--- src/rtl/usb_hid_pkg.sv ---
// usb_hid_pkg: shared types and report helpers for the HID key reporter
package usb_hid_pkg;
    localparam int HID_RPT_LEN = 8;

    typedef enum logic [1:0] {IDLE, PRESS, RELEASE} rpt_st_t;
    typedef enum logic [1:0] {TX_IDLE, SEND, WAIT_ACK} tx_st_t;

    typedef struct packed {
        logic [7:0] modifier;
        logic [7:0] keycode;
    } hid_key_t;

    // byte idx of the boot-keyboard report; a release report is all zeros
    function automatic logic [7:0] rpt_byte(hid_key_t k, logic rel, logic [2:0] idx);
        return rel ? 8'h00 : (idx == 3'd0) ? k.modifier : (idx == 3'd2) ? k.keycode : 8'h00;
    endfunction
endpackage

--- src/rtl/usb_hid_req_fifo.sv ---
// usb_hid_req_fifo: request FIFO holding key events not yet reported
module usb_hid_req_fifo
    import usb_hid_pkg::*;
#(
    parameter int DEPTH = 4
) (
    input  logic     clk,
    input  logic     rstn,
    input  logic     push,
    input  logic     pop,
    input  hid_key_t din,
    output hid_key_t dout,
    output logic     full,
    output logic     empty
);
    localparam int AW = $clog2(DEPTH);

    hid_key_t    mem [DEPTH];
    logic [AW:0] wr_ptr;
    logic [AW:0] rd_ptr;

    assign empty = (wr_ptr == rd_ptr);
    assign full  = (wr_ptr == {~rd_ptr[AW], rd_ptr[AW-1:0]});
    assign dout  = mem[rd_ptr[AW-1:0]];

    // storage is written on every accepted push; head is read combinationally
    always_ff @(posedge clk) begin
        if (push) mem[wr_ptr[AW-1:0]] <= din;
    end

    // pointers carry an extra wrap bit to tell full from empty
    always_ff @(posedge clk or negedge rstn) begin
        if (!rstn) begin
            wr_ptr <= '0;
            rd_ptr <= '0;
        end else begin
            if (push) wr_ptr <= wr_ptr + (AW+1)'(1);
            if (pop)  rd_ptr <= rd_ptr + (AW+1)'(1);
        end
    end
endmodule

--- src/rtl/usb_hid_key_reporter.sv ---
// usb_hid_key_reporter: turns key requests into HID boot-keyboard press/release IN reports
module usb_hid_key_reporter
    import usb_hid_pkg::*;
#(
    parameter int FIFO_DEPTH = 4
) (
    input  logic        clk,
    input  logic        rstn,
    input  logic [15:0] key_value,
    input  logic        key_request,
    output logic        key_overflow,
    output logic        ep_in_has_data,
    input  logic        ep_in_start,
    output logic [7:0]  ep_in_data,
    output logic        ep_in_valid,
    input  logic        ep_in_ready,
    output logic        ep_in_last,
    input  logic        ep_in_ack
);
    localparam logic [2:0] LAST_IDX = 3'(HID_RPT_LEN - 1);

    rpt_st_t    rpt_st;
    tx_st_t     tx_st;
    hid_key_t   rpt_key;
    hid_key_t   fifo_dout;
    logic [2:0] idx;
    logic       req_ok;
    logic       ack_done;
    logic       pop;
    logic       push;
    logic       fifo_full;
    logic       fifo_empty;
    logic       rel;

    assign req_ok         = key_request && (key_value != 16'h0000);
    assign ack_done       = (tx_st == WAIT_ACK) && ep_in_ack;
    assign pop            = !fifo_empty && ((rpt_st == IDLE) || ((rpt_st == RELEASE) && ack_done));
    assign push           = req_ok && (!fifo_full || pop);
    assign rel            = (rpt_st == RELEASE);
    assign ep_in_has_data = (rpt_st != IDLE);

    usb_hid_req_fifo #(.DEPTH(FIFO_DEPTH)) u_fifo (
        .clk   (clk),
        .rstn  (rstn),
        .push  (push),
        .pop   (pop),
        .din   (hid_key_t'(key_value)),
        .dout  (fifo_dout),
        .full  (fifo_full),
        .empty (fifo_empty)
    );

    // report FSM: a pop always starts a press; an ack moves press->release->idle
    always_ff @(posedge clk or negedge rstn) begin
        if (!rstn) begin
            rpt_st       <= IDLE;
            rpt_key      <= '0;
            key_overflow <= 1'b0;
        end else begin
            key_overflow <= req_ok && fifo_full && !pop;
            if (pop) rpt_key <= fifo_dout;
            if (pop) rpt_st <= PRESS;
            else if (ack_done) rpt_st <= (rpt_st == PRESS) ? RELEASE : IDLE;
        end
    end

    // stream FSM: registered byte output, restart from byte0 on a retransmit start
    always_ff @(posedge clk or negedge rstn) begin
        if (!rstn) begin
            tx_st       <= TX_IDLE;
            idx         <= '0;
            ep_in_valid <= 1'b0;
            ep_in_last  <= 1'b0;
            ep_in_data  <= 8'h00;
        end else begin
            case (tx_st)
                TX_IDLE, WAIT_ACK: begin
                    if (ack_done) tx_st <= TX_IDLE;
                    else if (ep_in_start && ep_in_has_data) begin
                        tx_st       <= SEND;
                        idx         <= '0;
                        ep_in_valid <= 1'b1;
                        ep_in_last  <= 1'b0;
                        ep_in_data  <= rpt_byte(rpt_key, rel, 3'd0);
                    end
                end
                SEND: begin
                    if (ep_in_ready) begin
                        if (idx == LAST_IDX) begin
                            tx_st       <= WAIT_ACK;
                            ep_in_valid <= 1'b0;
                            ep_in_last  <= 1'b0;
                        end else begin
                            idx        <= idx + 3'd1;
                            ep_in_data <= rpt_byte(rpt_key, rel, idx + 3'd1);
                            ep_in_last <= (idx + 3'd1 == LAST_IDX);
                        end
                    end
                end
                default: tx_st <= TX_IDLE;
            endcase
        end
    end
endmodule

--- config.mk ---
export PLATFORM = ihp-sg13g2
export DESIGN_NAME = usb_hid_key_reporter
export DESIGN_NICKNAME = d
export VERILOG_FILES = /design/src/rtl/usb_hid_pkg.sv /design/src/rtl/usb_hid_req_fifo.sv /design/src/rtl/usb_hid_key_reporter.sv
export SDC_FILE = /design/constraint.sdc
export NUM_CORES = 1
export LEC_CHECK = 0
export BUFFER_PORTS_ARGS = -buffer_cell sg13g2_buf_2
export CAP_MARGIN = 20
export CORE_ASPECT_RATIO = 0.75
export CORE_MARGIN = 25
export CORE_UTILIZATION = 40
export DETAILED_ROUTE_END_ITERATION = 8
export PLACE_DENSITY = 0.7
export SLEW_MARGIN = 10
export SYNTH_ARGS = -nofsm -noshare
export SYNTH_HDL_FRONTEND = slang
export SYNTH_SLANG_ARGS = --single-unit
--- constraint.sdc ---
create_clock -name clk -period 1.6 [get_ports clk]
set_input_delay 0.32 -clock clk [delete_from_list [all_inputs] [get_ports clk]]
set_output_delay 0.32 -clock clk [all_outputs]
set_load 0.01 [all_outputs]
==> flow_metrics.env, run 1 <==
export IMPL_slew_headroom_pct=85.2
export IMPL_rsz0062_at_grt="no"
export IMPL_grt_pass1_vias=3160
export IMPL_floorplan_core_area_um2=21500
export IMPL_track_usage_pct=4.88
export IMPL_die_w_um=223
export IMPL_portBuffers=33
export IMPL_ys_seq_elements=104
export IMPL_synth_avg_cell_area_um2=26.0
export IMPL_required_ns=1.78
export IMPL_n_antenna_cell=0
export IMPL_fp_row_count=33
export IMPL_drive_gt1_share_pct=14.0
export IMPL_drtIter0Drc=132
export IMPL_crit_fanout=8
export IMPL_ant_nets=0
export IMPL_setup_viol=0
export IMPL_multiInputGateArea_um2=3280
export IMPL_avgRoutedWirePerCell_um=29.3
export IMPL_status="complete, but fails checks"
export IMPL_fin_crit_sh_pct=89.7
export IMPL_fin_crit_ns=1.44
export IMPL_netlist_area_leader_share_pct=56.7
export IMPL_nWellTaps=0
export IMPL_worstSetupPathType="reg -> reg"
export IMPL_synth_commonest_cells="104 x dfrbpq_1, 81 x mux2_1, 16 x mux4_1"
export IMPL_postCtsSetupBuffers=0
export IMPL_cts_tree="done"
export IMPL_hold_violations=0
export IMPL_fin_hold_ws_ns=0.244
export IMPL_violations="max-fanout violations"
export IMPL_tightest_slew_ns=0.372
export IMPL_grt_max_degree=17
export IMPL_ys_flop_type="dfrbpq_1"
export IMPL_cts_root_buf="buf_8"
export IMPL_p_total_mw=10.9
export IMPL_synth_most_common_cell="dfrbpq_1"
export IMPL_power_density_nw_per_um2=1070
export IMPL_gp_congestion=0.472
export IMPL_netlist_area_um2=8980
export IMPL_drt_total_wl_um=13800
export IMPL_cp_end_kind="flop"
export IMPL_peakVddDrop_uv=7750
export IMPL_numCtsBuffers=17
export IMPL_reg2reg_from="tx_st[1]"
export IMPL_seq_area_um2=5090
export IMPL_clk_pin_slew_worst_paths_ns=0.03
export IMPL_arrival_ns=1.62
export IMPL_clk_latency_ns=0.30
export IMPL_die_h_um=180
export IMPL_synth_top_cell_by_area="dfrbpq_1"
export IMPL_cts_num_sinks=104
export IMPL_yosys_cell_types_count=33
export IMPL_htree_levels=4
export IMPL_fin_skew_ns=0.00457
export IMPL_setup_tns_ns=0
export IMPL_fmax_ghz=0.696
export IMPL_critPathLaunchType="flop"
export IMPL_antenna_found_initial=0
export IMPL_place_hpwl_um=10600
export IMPL_leakage_nw=779
export IMPL_postSynthCellCount=346
export IMPL_grt_overflow=0
export IMPL_hold_path_class="in -> reg"
export IMPL_nets=487
export IMPL_vias=2853
export IMPL_hold_start="key_value[0]"
export IMPL_grt_pass1_wl_um=21700
export IMPL_io_pins=34
export IMPL_drc_errors=0
export IMPL_avgViaCountPerCell=6.06
export IMPL_drv_slew=0
export IMPL_start_util_pct=41.8
export IMPL_drt_pass1_iterations=4
export IMPL_n_fill_cell=1166
export IMPL_drv_fanout=1
export IMPL_synth_yosys_seq_area_share_pct=56.7
export IMPL_clock_tree_buffer_depth=2
export IMPL_maxCapViolations=0
export IMPL_yosys_top_cells_area="dfrbpq_1 57%, mux2_1 16%, mux4_1 6.8%, buf_8 2.6%, buf_16 2.0%"
export IMPL_dieArea_um2=40100
export IMPL_yosys_warnings=1
export IMPL_area_delta_synth_final_pct=13.9
export IMPL_critPathLaunch="tx_st[1]"
## through the flow
step / cells / setup slack (ns) / cell area [µm²] / utilization [%]
after detailed placement: 446 / 0.0274 / 9440 / 43.9
after global placement: 446 / 0.0456 / 9440 / 43.9
after global routing: 471 / 0.0106 / 10200 / 47.6
final: 471 / 0.164 / 10200 / 47.6
after floorplan: 409 / 0.262 / 9440 / -
after CTS: 471 / 0.147 / 10200 / 47.6
## path summary, 6_finish.rpt
| path | end | slack, ns | cells after the start |
|---|---|---|---|
| worst max-delay path | u_fifo.mem[3][1] | 0.16 | 5 |
| worst min-delay path | u_fifo.mem[0][0] | 0.24 | 2 |
| worst max register to register | u_fifo.mem[3][1] | 0.16 | 5 |
| worst min register to register | u_fifo.wr_ptr[2] | 0.29 | 1 |
| max in group asynchronous | key_overflow | 0.91 | 3 |
| min in group asynchronous | ep_in_valid | 0.27 | 1 |
## cell usage in the layout (no fill, tap or decap), types with 5 or more instances in the layout
| cell type | Yosys | routed |
|---|---|---|
| a21oi_1 | 13 | 13 |
| a221oi_1 | 6 | 6 |
| buf_1 | 9 | 27 |
| buf_16 | 4 | 16 |
| buf_2 | 3 | 39 |
| dfrbpq_1 | 104 | 104 |
| inv_1 | 6 | 14 |
| mux2_1 | 81 | 81 |
| mux2_2 | 7 | 7 |
| mux4_1 | 16 | 16 |
| nand2_1 | 8 | 8 |
| nand4_1 | 10 | 10 |
| nor2b_1 | 6 | 6 |
| o21ai_1 | 12 | 12 |
| tiehi | 1 | 64 |
| xnor2_1 | 5 | 5 |
| xor2_1 | 5 | 5 |
## report_power, final
group / switching [mW] / internal, mW / total (mW)
sequential: 0.506 / 5.28 / 5.78
clock: 0.753 / 1.51 / 2.27
combinational: 1.13 / 1.75 / 2.88
total: 2.39 / 8.54 / 10.9
## what timing repair did
action                                  in CTS  in global routing
endpoints found under the setup margin       0                  4
gates resized for setup                      0                  1
hold buffers                                 0                  0
## layout make-up
| type | instances | share of cell area (%) |
|---|---|---|
| Clock buffer | 17 | 7.32 |
| Clock inverter | 8 | 0.426 |
| Inverter | 6 | 0.319 |
| Multi-Input combinational cell | 205 | 32.1 |
| Sequential cell | 104 | 49.8 |
| Tie cell | 64 | 4.54 |
| Timing Repair Buffer | 67 | 5.52 |
## cells by family after synthesis
group,count (synthesis),synth area share [%]
other cells,1,0.0808
xor+xnor,10,1.62
simple gates,52,5.67
buf+inv,36,6.68
flops,104,56.7
compound gates,39,4.54
mux,104,24.7
## critical path: stages (launching register included)
cell and delay [ns]:
dfrbpq_1 0.24, nand3b_1 0.14, a21o_1 0.23, a221oi_1 0.23, buf_1 0.26, mux2_2 0.23
## registers in the layout, summed over array words and instances, names as in the netlist
signal / flops
idx: 3
ep_in_data: 8
u_fifo.wr_ptr: 3
tx_st: 2
ep_in_last: 1
u_fifo.mem: 64
rpt_st: 2
rpt_key: 16
key_overflow: 1
u_fifo.rd_ptr: 3
ep_in_valid: 1
## per-layer routing
layer / wire length [µm] / vias up / global-route usage, %
Metal3: 6870 / 35 / 8.73
Metal4: 192 / 0 / 0
Metal5: 0 / - / 0
Metal1: - / 1541 / -
Metal2: 6720 / 1277 / 11.0
No activity file was read; power rests on OpenSTA's default activity.
==> inputs of run 2 (changes only) <==
PLACE_DENSITY = 0.71   (was 0.7)
SYNTH_HIERARCHICAL = 1   (was default)
clock period = 1.5 ns   (was 1.6 ns; I/O delays follow)
==> flow_metrics.env, run 2 <==
export IMPL_clk_pin_slew_worst_paths_ns=0.03
export IMPL_synth_avg_cell_area_um2=26.1
export IMPL_antenna_found_initial=0
export IMPL_crit_fanout=7
export IMPL_peakVddDrop_uv=7800
export IMPL_grt_overflow=0
export IMPL_required_ns=1.68
export IMPL_yosys_cell_types_count=32
export IMPL_final_area_um2=10300
export IMPL_drt_pass1_iterations=4
export IMPL_grt_pass1_wl_um=21300
export IMPL_hold_path_class="in -> reg"
export IMPL_yosys_warnings=4
export IMPL_fmax_ghz=0.716
export IMPL_avgViaCountPerCell=5.76
export IMPL_netlist_area_leader_share_pct=60.2
export IMPL_n_antenna_cell=0
export IMPL_drc_errors=0
export IMPL_drive_gt1_share_pct=16.0
export IMPL_dieArea_um2=38400
export IMPL_worstSetupPathType="reg -> reg"
export IMPL_track_usage_pct=4.99
export IMPL_gp_congestion=0.500
export IMPL_rsz0062_at_grt="yes"
export IMPL_nWellTaps=0
export IMPL_hold_violations=0
export IMPL_largest_reg_flops=64
export IMPL_critPathLaunchType="flop"
export IMPL_tightest_slew_ns=0.328
export IMPL_drt_total_wl_um=13500
export IMPL_dp_cells=463
export IMPL_fin_crit_ns=1.40
export IMPL_r2r_end="u_fifo/mem[0][4]"
export IMPL_final_instance_count_excl_fill=488
export IMPL_synth_commonest_cells="104 x dfrbpq_1, 75 x mux2_1, 16 x mux4_1, 16 x o21ai_1, 15 x inv_1"
export IMPL_fp_row_count=32
export IMPL_fin_skew_ns=0.00518
export IMPL_reg2reg_from="u_fifo/wr_ptr[2]"
export IMPL_place_hpwl_um=10500
export IMPL_die_w_um=218
export IMPL_leakage_nw=695
export IMPL_area_delta_synth_final_pct=22.0
export IMPL_setup_viol=0
export IMPL_ant_nets=0
export IMPL_ys_flop_type="dfrbpq_1"
export IMPL_hold_depth=2
export IMPL_reg2reg_slack_ns=0.10
export IMPL_grt_pass1_vias=3176
export IMPL_drv_slew=0
export IMPL_die_h_um=176
export IMPL_drv_fanout=1
export IMPL_io_pins=34
export IMPL_status="complete, but fails checks"
export IMPL_power_density_nw_per_um2=1100
export IMPL_setup_tns_ns=0
export IMPL_ys_seq_elements=104
export IMPL_yosys_top_cells_area="dfrbpq_1 60%, mux2_1 16%, mux4_1 7.2%, a21o_1 1.8%, o21ai_1 1.7%"
export IMPL_drtIter0Drc=100
export IMPL_cts_root_buf="buf_8"
export IMPL_hold_end="u_fifo/mem[0][0]"
export IMPL_synth_yosys_seq_area_share_pct=60.2
export IMPL_hold_start="key_value[0]"
export IMPL_cts_tree="done"
export IMPL_clk_latency_ns=0.30
export IMPL_synth_most_common_cell="dfrbpq_1"
export IMPL_arrival_ns=1.58
export IMPL_htree_levels=4
export IMPL_maxCapViolations=0
export IMPL_floorplan_core_area_um2=20300
export IMPL_netlist_area_um2=8460
export IMPL_grt_max_degree=17
export IMPL_synth_top_cell_by_area="dfrbpq_1"
export IMPL_avgRoutedWirePerCell_um=27.7
export IMPL_slew_headroom_pct=86.9
export IMPL_vias=2812
export IMPL_cp_end_kind="flop"
export IMPL_dpl_cell_area_um2=9530
export IMPL_violations="max-fanout violations"
export IMPL_numCtsBuffers=17
export IMPL_p_total_mw=11.3
export IMPL_start_util_pct=41.8
export IMPL_pre_cts_slack_ns=-0.189
export IMPL_rr_worst_depth=10
export IMPL_portBuffers=33
export IMPL_clock_tree_buffer_depth=2
export IMPL_n_fill_cell=1081
export IMPL_hold_buffers=0
export IMPL_postCtsSetupBuffers=0
export IMPL_fin_crit_sh_pct=93.1
export IMPL_nets=504
export IMPL_final_common_cell="dfrbpq_1"
export IMPL_cts_num_sinks=104
export IMPL_setup_ws_ns=0.104
export IMPL_layout_common_cells="104 x dfrbpq_1, 75 x mux2_1, 64 x tiehi"
export IMPL_cts_resized=0
export IMPL_postSynthCellCount=324
-- run 2: cell count changes after synthesis, moves of 8 or more --
cell,previous run,this run
a21o_1,4,12
inv_1,6,15
a21oi_1,13,4
nand4_1,10,2
-- run 2: stage by stage --
step,util (%),hold WS [ns]
2_1_floorplan,-,0.268
5_1_grt,51.0,0.227
3_3_place_gp,47.0,0.280
3_5_place_dp,47.0,0.284
6_report,51.0,0.240
4_1_cts,51.0,0.223
-- run 2: worst max-delay path by stage --
| stage | startpoint | endpoint | depth (start not counted) |
|---|---|---|---|
| 3_5_place_dp | key_value[9] | u_fifo/mem[2][4] | 9 |
| 4_1_cts | u_fifo/wr_ptr[2] | u_fifo/mem[0][4] | 10 |
| 3_3_place_gp | key_value[9] | u_fifo/mem[2][4] | 9 |
| 2_1_floorplan | u_fifo/rd_ptr[0] | u_fifo/mem[0][0] | 11 |
| 5_1_grt | u_fifo/rd_ptr[2] | u_fifo/mem[0][13] | 10 |
| 6_report | u_fifo/wr_ptr[2] | u_fifo/mem[0][4] | 10 |
-- run 2: cell families (layout without fill, tap and decap cells) --
group,Yosys count,count (layout),share of synthesized area [%]
flops,104,104,60.2
mux,97,97,24.7
compound gates,40,40,4.97
simple gates,39,39,4.52
buf+inv,34,135,3.99
xor+xnor,9,9,1.54
other cells,1,64,0.0857
-- run 2: per-layer routing --
layer / track usage, % / wire length, µm
Metal2: 11.3 / 6600
Metal4: 0 / 70
Metal5: 0 / 0
Metal3: 8.87 / 6860
-- run 2: critical path, stage by stage (launching register included) --
cell and delay [ns]:
dfrbpq_1 0.20, xnor2_1 0.12, and3_1 0.10, nor2_2 0.07, a21oi_2 0.08, nor2_2 0.11
buf_1 0.09, inv_1 0.04, nor3_2 0.13, buf_4 0.16, mux2_2 0.18
-- run 2: layout make-up --
| class | count | area (µm²) | share of cell area [%] |
|---|---|---|---|
| clock buffers | 17 | 749 | 7.26 |
| inverters | 15 | 81.6 | 0.791 |
| repair buffers | 95 | 855 | 8.28 |
| multi-input cells | 185 | 3040 | 29.4 |
| tie cells | 64 | 464 | 4.50 |
| clock inverters | 8 | 43.5 | 0.422 |
| flip-flops and latches | 104 | 5090 | 49.3 |
-- run 2: where the power goes --
| part | internal, mW | switching [mW] |
|---|---|---|
| Sequential | 5.55 | 0.476 |
| Combinational | 1.77 | 1.11 |
| Clock | 1.61 | 0.792 |
==> inputs of run 3 (changes only) <==
PLACE_DENSITY = default   (was 0.71)
==> flow_metrics.env, run 3 (synthesis gave the netlist of run 2 again) <==
export IMPL_status="complete, but fails checks"
export IMPL_violations="max-fanout violations"
export IMPL_nWellTaps=0
export IMPL_p_sw_mw=2.38
export IMPL_fin_crit_sh_pct=92.1
export IMPL_final_common_cell="dfrbpq_1"
export IMPL_dieArea_um2=38400
export IMPL_required_ns=1.68
export IMPL_antenna_found_initial=0
export IMPL_reg2reg_slack_ns=0.12
export IMPL_drc_errors=0
export IMPL_avgRoutedWirePerCell_um=27.8
export IMPL_slew_headroom_pct=87.3
export IMPL_fin_hold_ws_ns=0.221
export IMPL_place_hpwl_um=10400
export IMPL_avgViaCountPerCell=5.67
export IMPL_dpl_cell_area_um2=9550
export IMPL_worst_path_max_delay_cell="dfrbpq_1"
export IMPL_cts_resized=0
export IMPL_hold_violations=0
export IMPL_peakVddDrop_uv=17700
export IMPL_track_usage_pct=4.99
export IMPL_reg2reg_from="u_fifo/rd_ptr[2]"
export IMPL_multiInputGateArea_um2=3040
export IMPL_ant_nets=0
export IMPL_drt_total_wl_um=13500
export IMPL_nets=502
export IMPL_floorplan_core_area_um2=20300
export IMPL_cp_cell_sequence="xnor2_1 -> and3_1 -> nor2_2 -> a21oi_2 -> nor2_2 -> buf_1 -> inv_1 -> nor3_2 -> buf_4 -> mux2_1"
export IMPL_cts_root_buf="buf_8"
export IMPL_critPathLaunch="u_fifo/rd_ptr[2]"
export IMPL_drive_gt1_share_pct=16.3
export IMPL_postCtsSetupBuffers=0
export IMPL_numCtsBuffers=17
export IMPL_seq_area_um2=5090
export IMPL_p_total_mw=11.3
export IMPL_n_fill_cell=1086
export IMPL_crit_fanout=8
export IMPL_fin_skew_ns=0.00277
export IMPL_rr_worst_depth=10
export IMPL_drv_fanout=1
export IMPL_cp_end_kind="flop"
export IMPL_grt_pass1_wl_um=21500
export IMPL_p_comb_share_pct=25.5
export IMPL_arrival_ns=1.56
export IMPL_fmax_ghz=0.724
export IMPL_start_util_pct=41.8
export IMPL_critPathLaunchType="flop"
export IMPL_layout_common_cells="104 x dfrbpq_1, 75 x mux2_1, 64 x tiehi"
export IMPL_grt_pass1_vias=3215
export IMPL_n_antenna_cell=0
export IMPL_clk_pin_slew_worst_paths_ns=0.03
export IMPL_drtIter0Drc=85
export IMPL_cp_endpoint="u_fifo/mem[0][8]"
export IMPL_clock_tree_buffer_depth=2
export IMPL_final_area_um2=10300
export IMPL_area_delta_synth_final_pct=22.2
export IMPL_io_pins=34
export IMPL_setup_viol=0
export IMPL_largest_reg_flops=64
export IMPL_portBuffers=33
export IMPL_cts_tree="done"
export IMPL_drv_slew=0
export IMPL_vias=2754
export IMPL_grt_max_degree=17
export IMPL_path_common_cell="nor2_2"
export IMPL_internal_power_mw=8.95
export IMPL_tightest_slew_ns=0.318
export IMPL_p_sw_share_pct=21.0
export IMPL_max_stage_delay_ns=0.19
export IMPL_hold_buffers=0
export IMPL_pwr_share_seq_pct=53.2
export IMPL_worstSetupPathType="reg -> reg"
export IMPL_leakage_nw=693
export IMPL_clk_latency_ns=0.30
export IMPL_rsz0062_at_grt="no"
export IMPL_hold_path_class="in -> async"
export IMPL_power_density_nw_per_um2=1100
export IMPL_die_h_um=176
export IMPL_fp_row_count=32
export IMPL_drt_pass1_iterations=4
export IMPL_clockPowerShare_pct=21.2
export IMPL_maxCapViolations=0
export IMPL_r2r_end="u_fifo/mem[0][8]"
export IMPL_grt_overflow=0
export IMPL_fin_crit_ns=1.38
export IMPL_htree_levels=4
export IMPL_die_w_um=218
export IMPL_gp_congestion=0.490
export IMPL_cts_num_sinks=104
[run 3: changes by cell type in the layout (fill, tap and decap cells not counted), sizes merged]
| cell | before | now |
|---|---|---|
| buf | 112 | 110 |
[run 3: area by class of cell]
| type | count | area share, % |
|---|---|---|
| tie cells | 64 | 4.49 |
| clock buffers | 17 | 7.24 |
| repair buffers | 93 | 8.45 |
| clock inverters | 8 | 0.421 |
| multi-input cells | 185 | 29.4 |
| inverters | 15 | 0.789 |
| flip-flops and latches | 104 | 49.2 |
[run 3: routing by layer]
layer,vias to the layer above,global-route usage (%),wire (µm)
Metal1,1521,-,-
Metal2,1225,10.7,6540
Metal3,8,9.32,6920
Metal4,0,0,57
Metal5,-,0,0
[run 3: metrics by stage]
step                      setup TNS (ns)  util (%)  cells  setup slack [ns]
after floorplan                        0         -    387           0.00932
after global placement             -6.09      47.1    461            -0.124
after detailed placement           -8.73      47.1    461            -0.165
after CTS                              0      51.1    486             0.104
after global routing                   0      51.1    486         0.0000285
final                                  0      51.1    486             0.118
[run 3: power groups by stage]
| stage | clock (mW) | sequential (mW) | combinational, mW |
|---|---|---|---|
| 2_1_floorplan | 0 | 5.90 | 2.30 |
| 3_3_place_gp | 0 | 6.06 | 2.87 |
| 3_5_place_dp | 0 | 6.08 | 2.92 |
| 4_1_cts | 2.45 | 6.05 | 2.94 |
| 5_1_grt | 2.55 | 6.16 | 3.18 |
| 6_report | 2.40 | 6.03 | 2.89 |
[run 3: critical path: cells and delay by family (launching register included)]
family | cells | cell delay, ns
AO/OA/AOI/OAI | 1 | 0.08
AND/OR/NAND/NOR | 4 | 0.41
XOR/XNOR | 1 | 0.12
multiplexers | 1 | 0.17
buffers and inverters | 3 | 0.30
flip-flops | 1 | 0.19
[run 3: worst min path at each step]
stage                           startpoint          endpoint
after floorplan           u_fifo/wr_ptr[2]  u_fifo/wr_ptr[2]
after global placement    u_fifo/wr_ptr[2]  u_fifo/wr_ptr[2]
after detailed placement       ep_in_valid       ep_in_valid
after CTS                      ep_in_ready            idx[0]
after global routing                  rstn        rpt_key[4]
final                                 rstn        rpt_key[4]
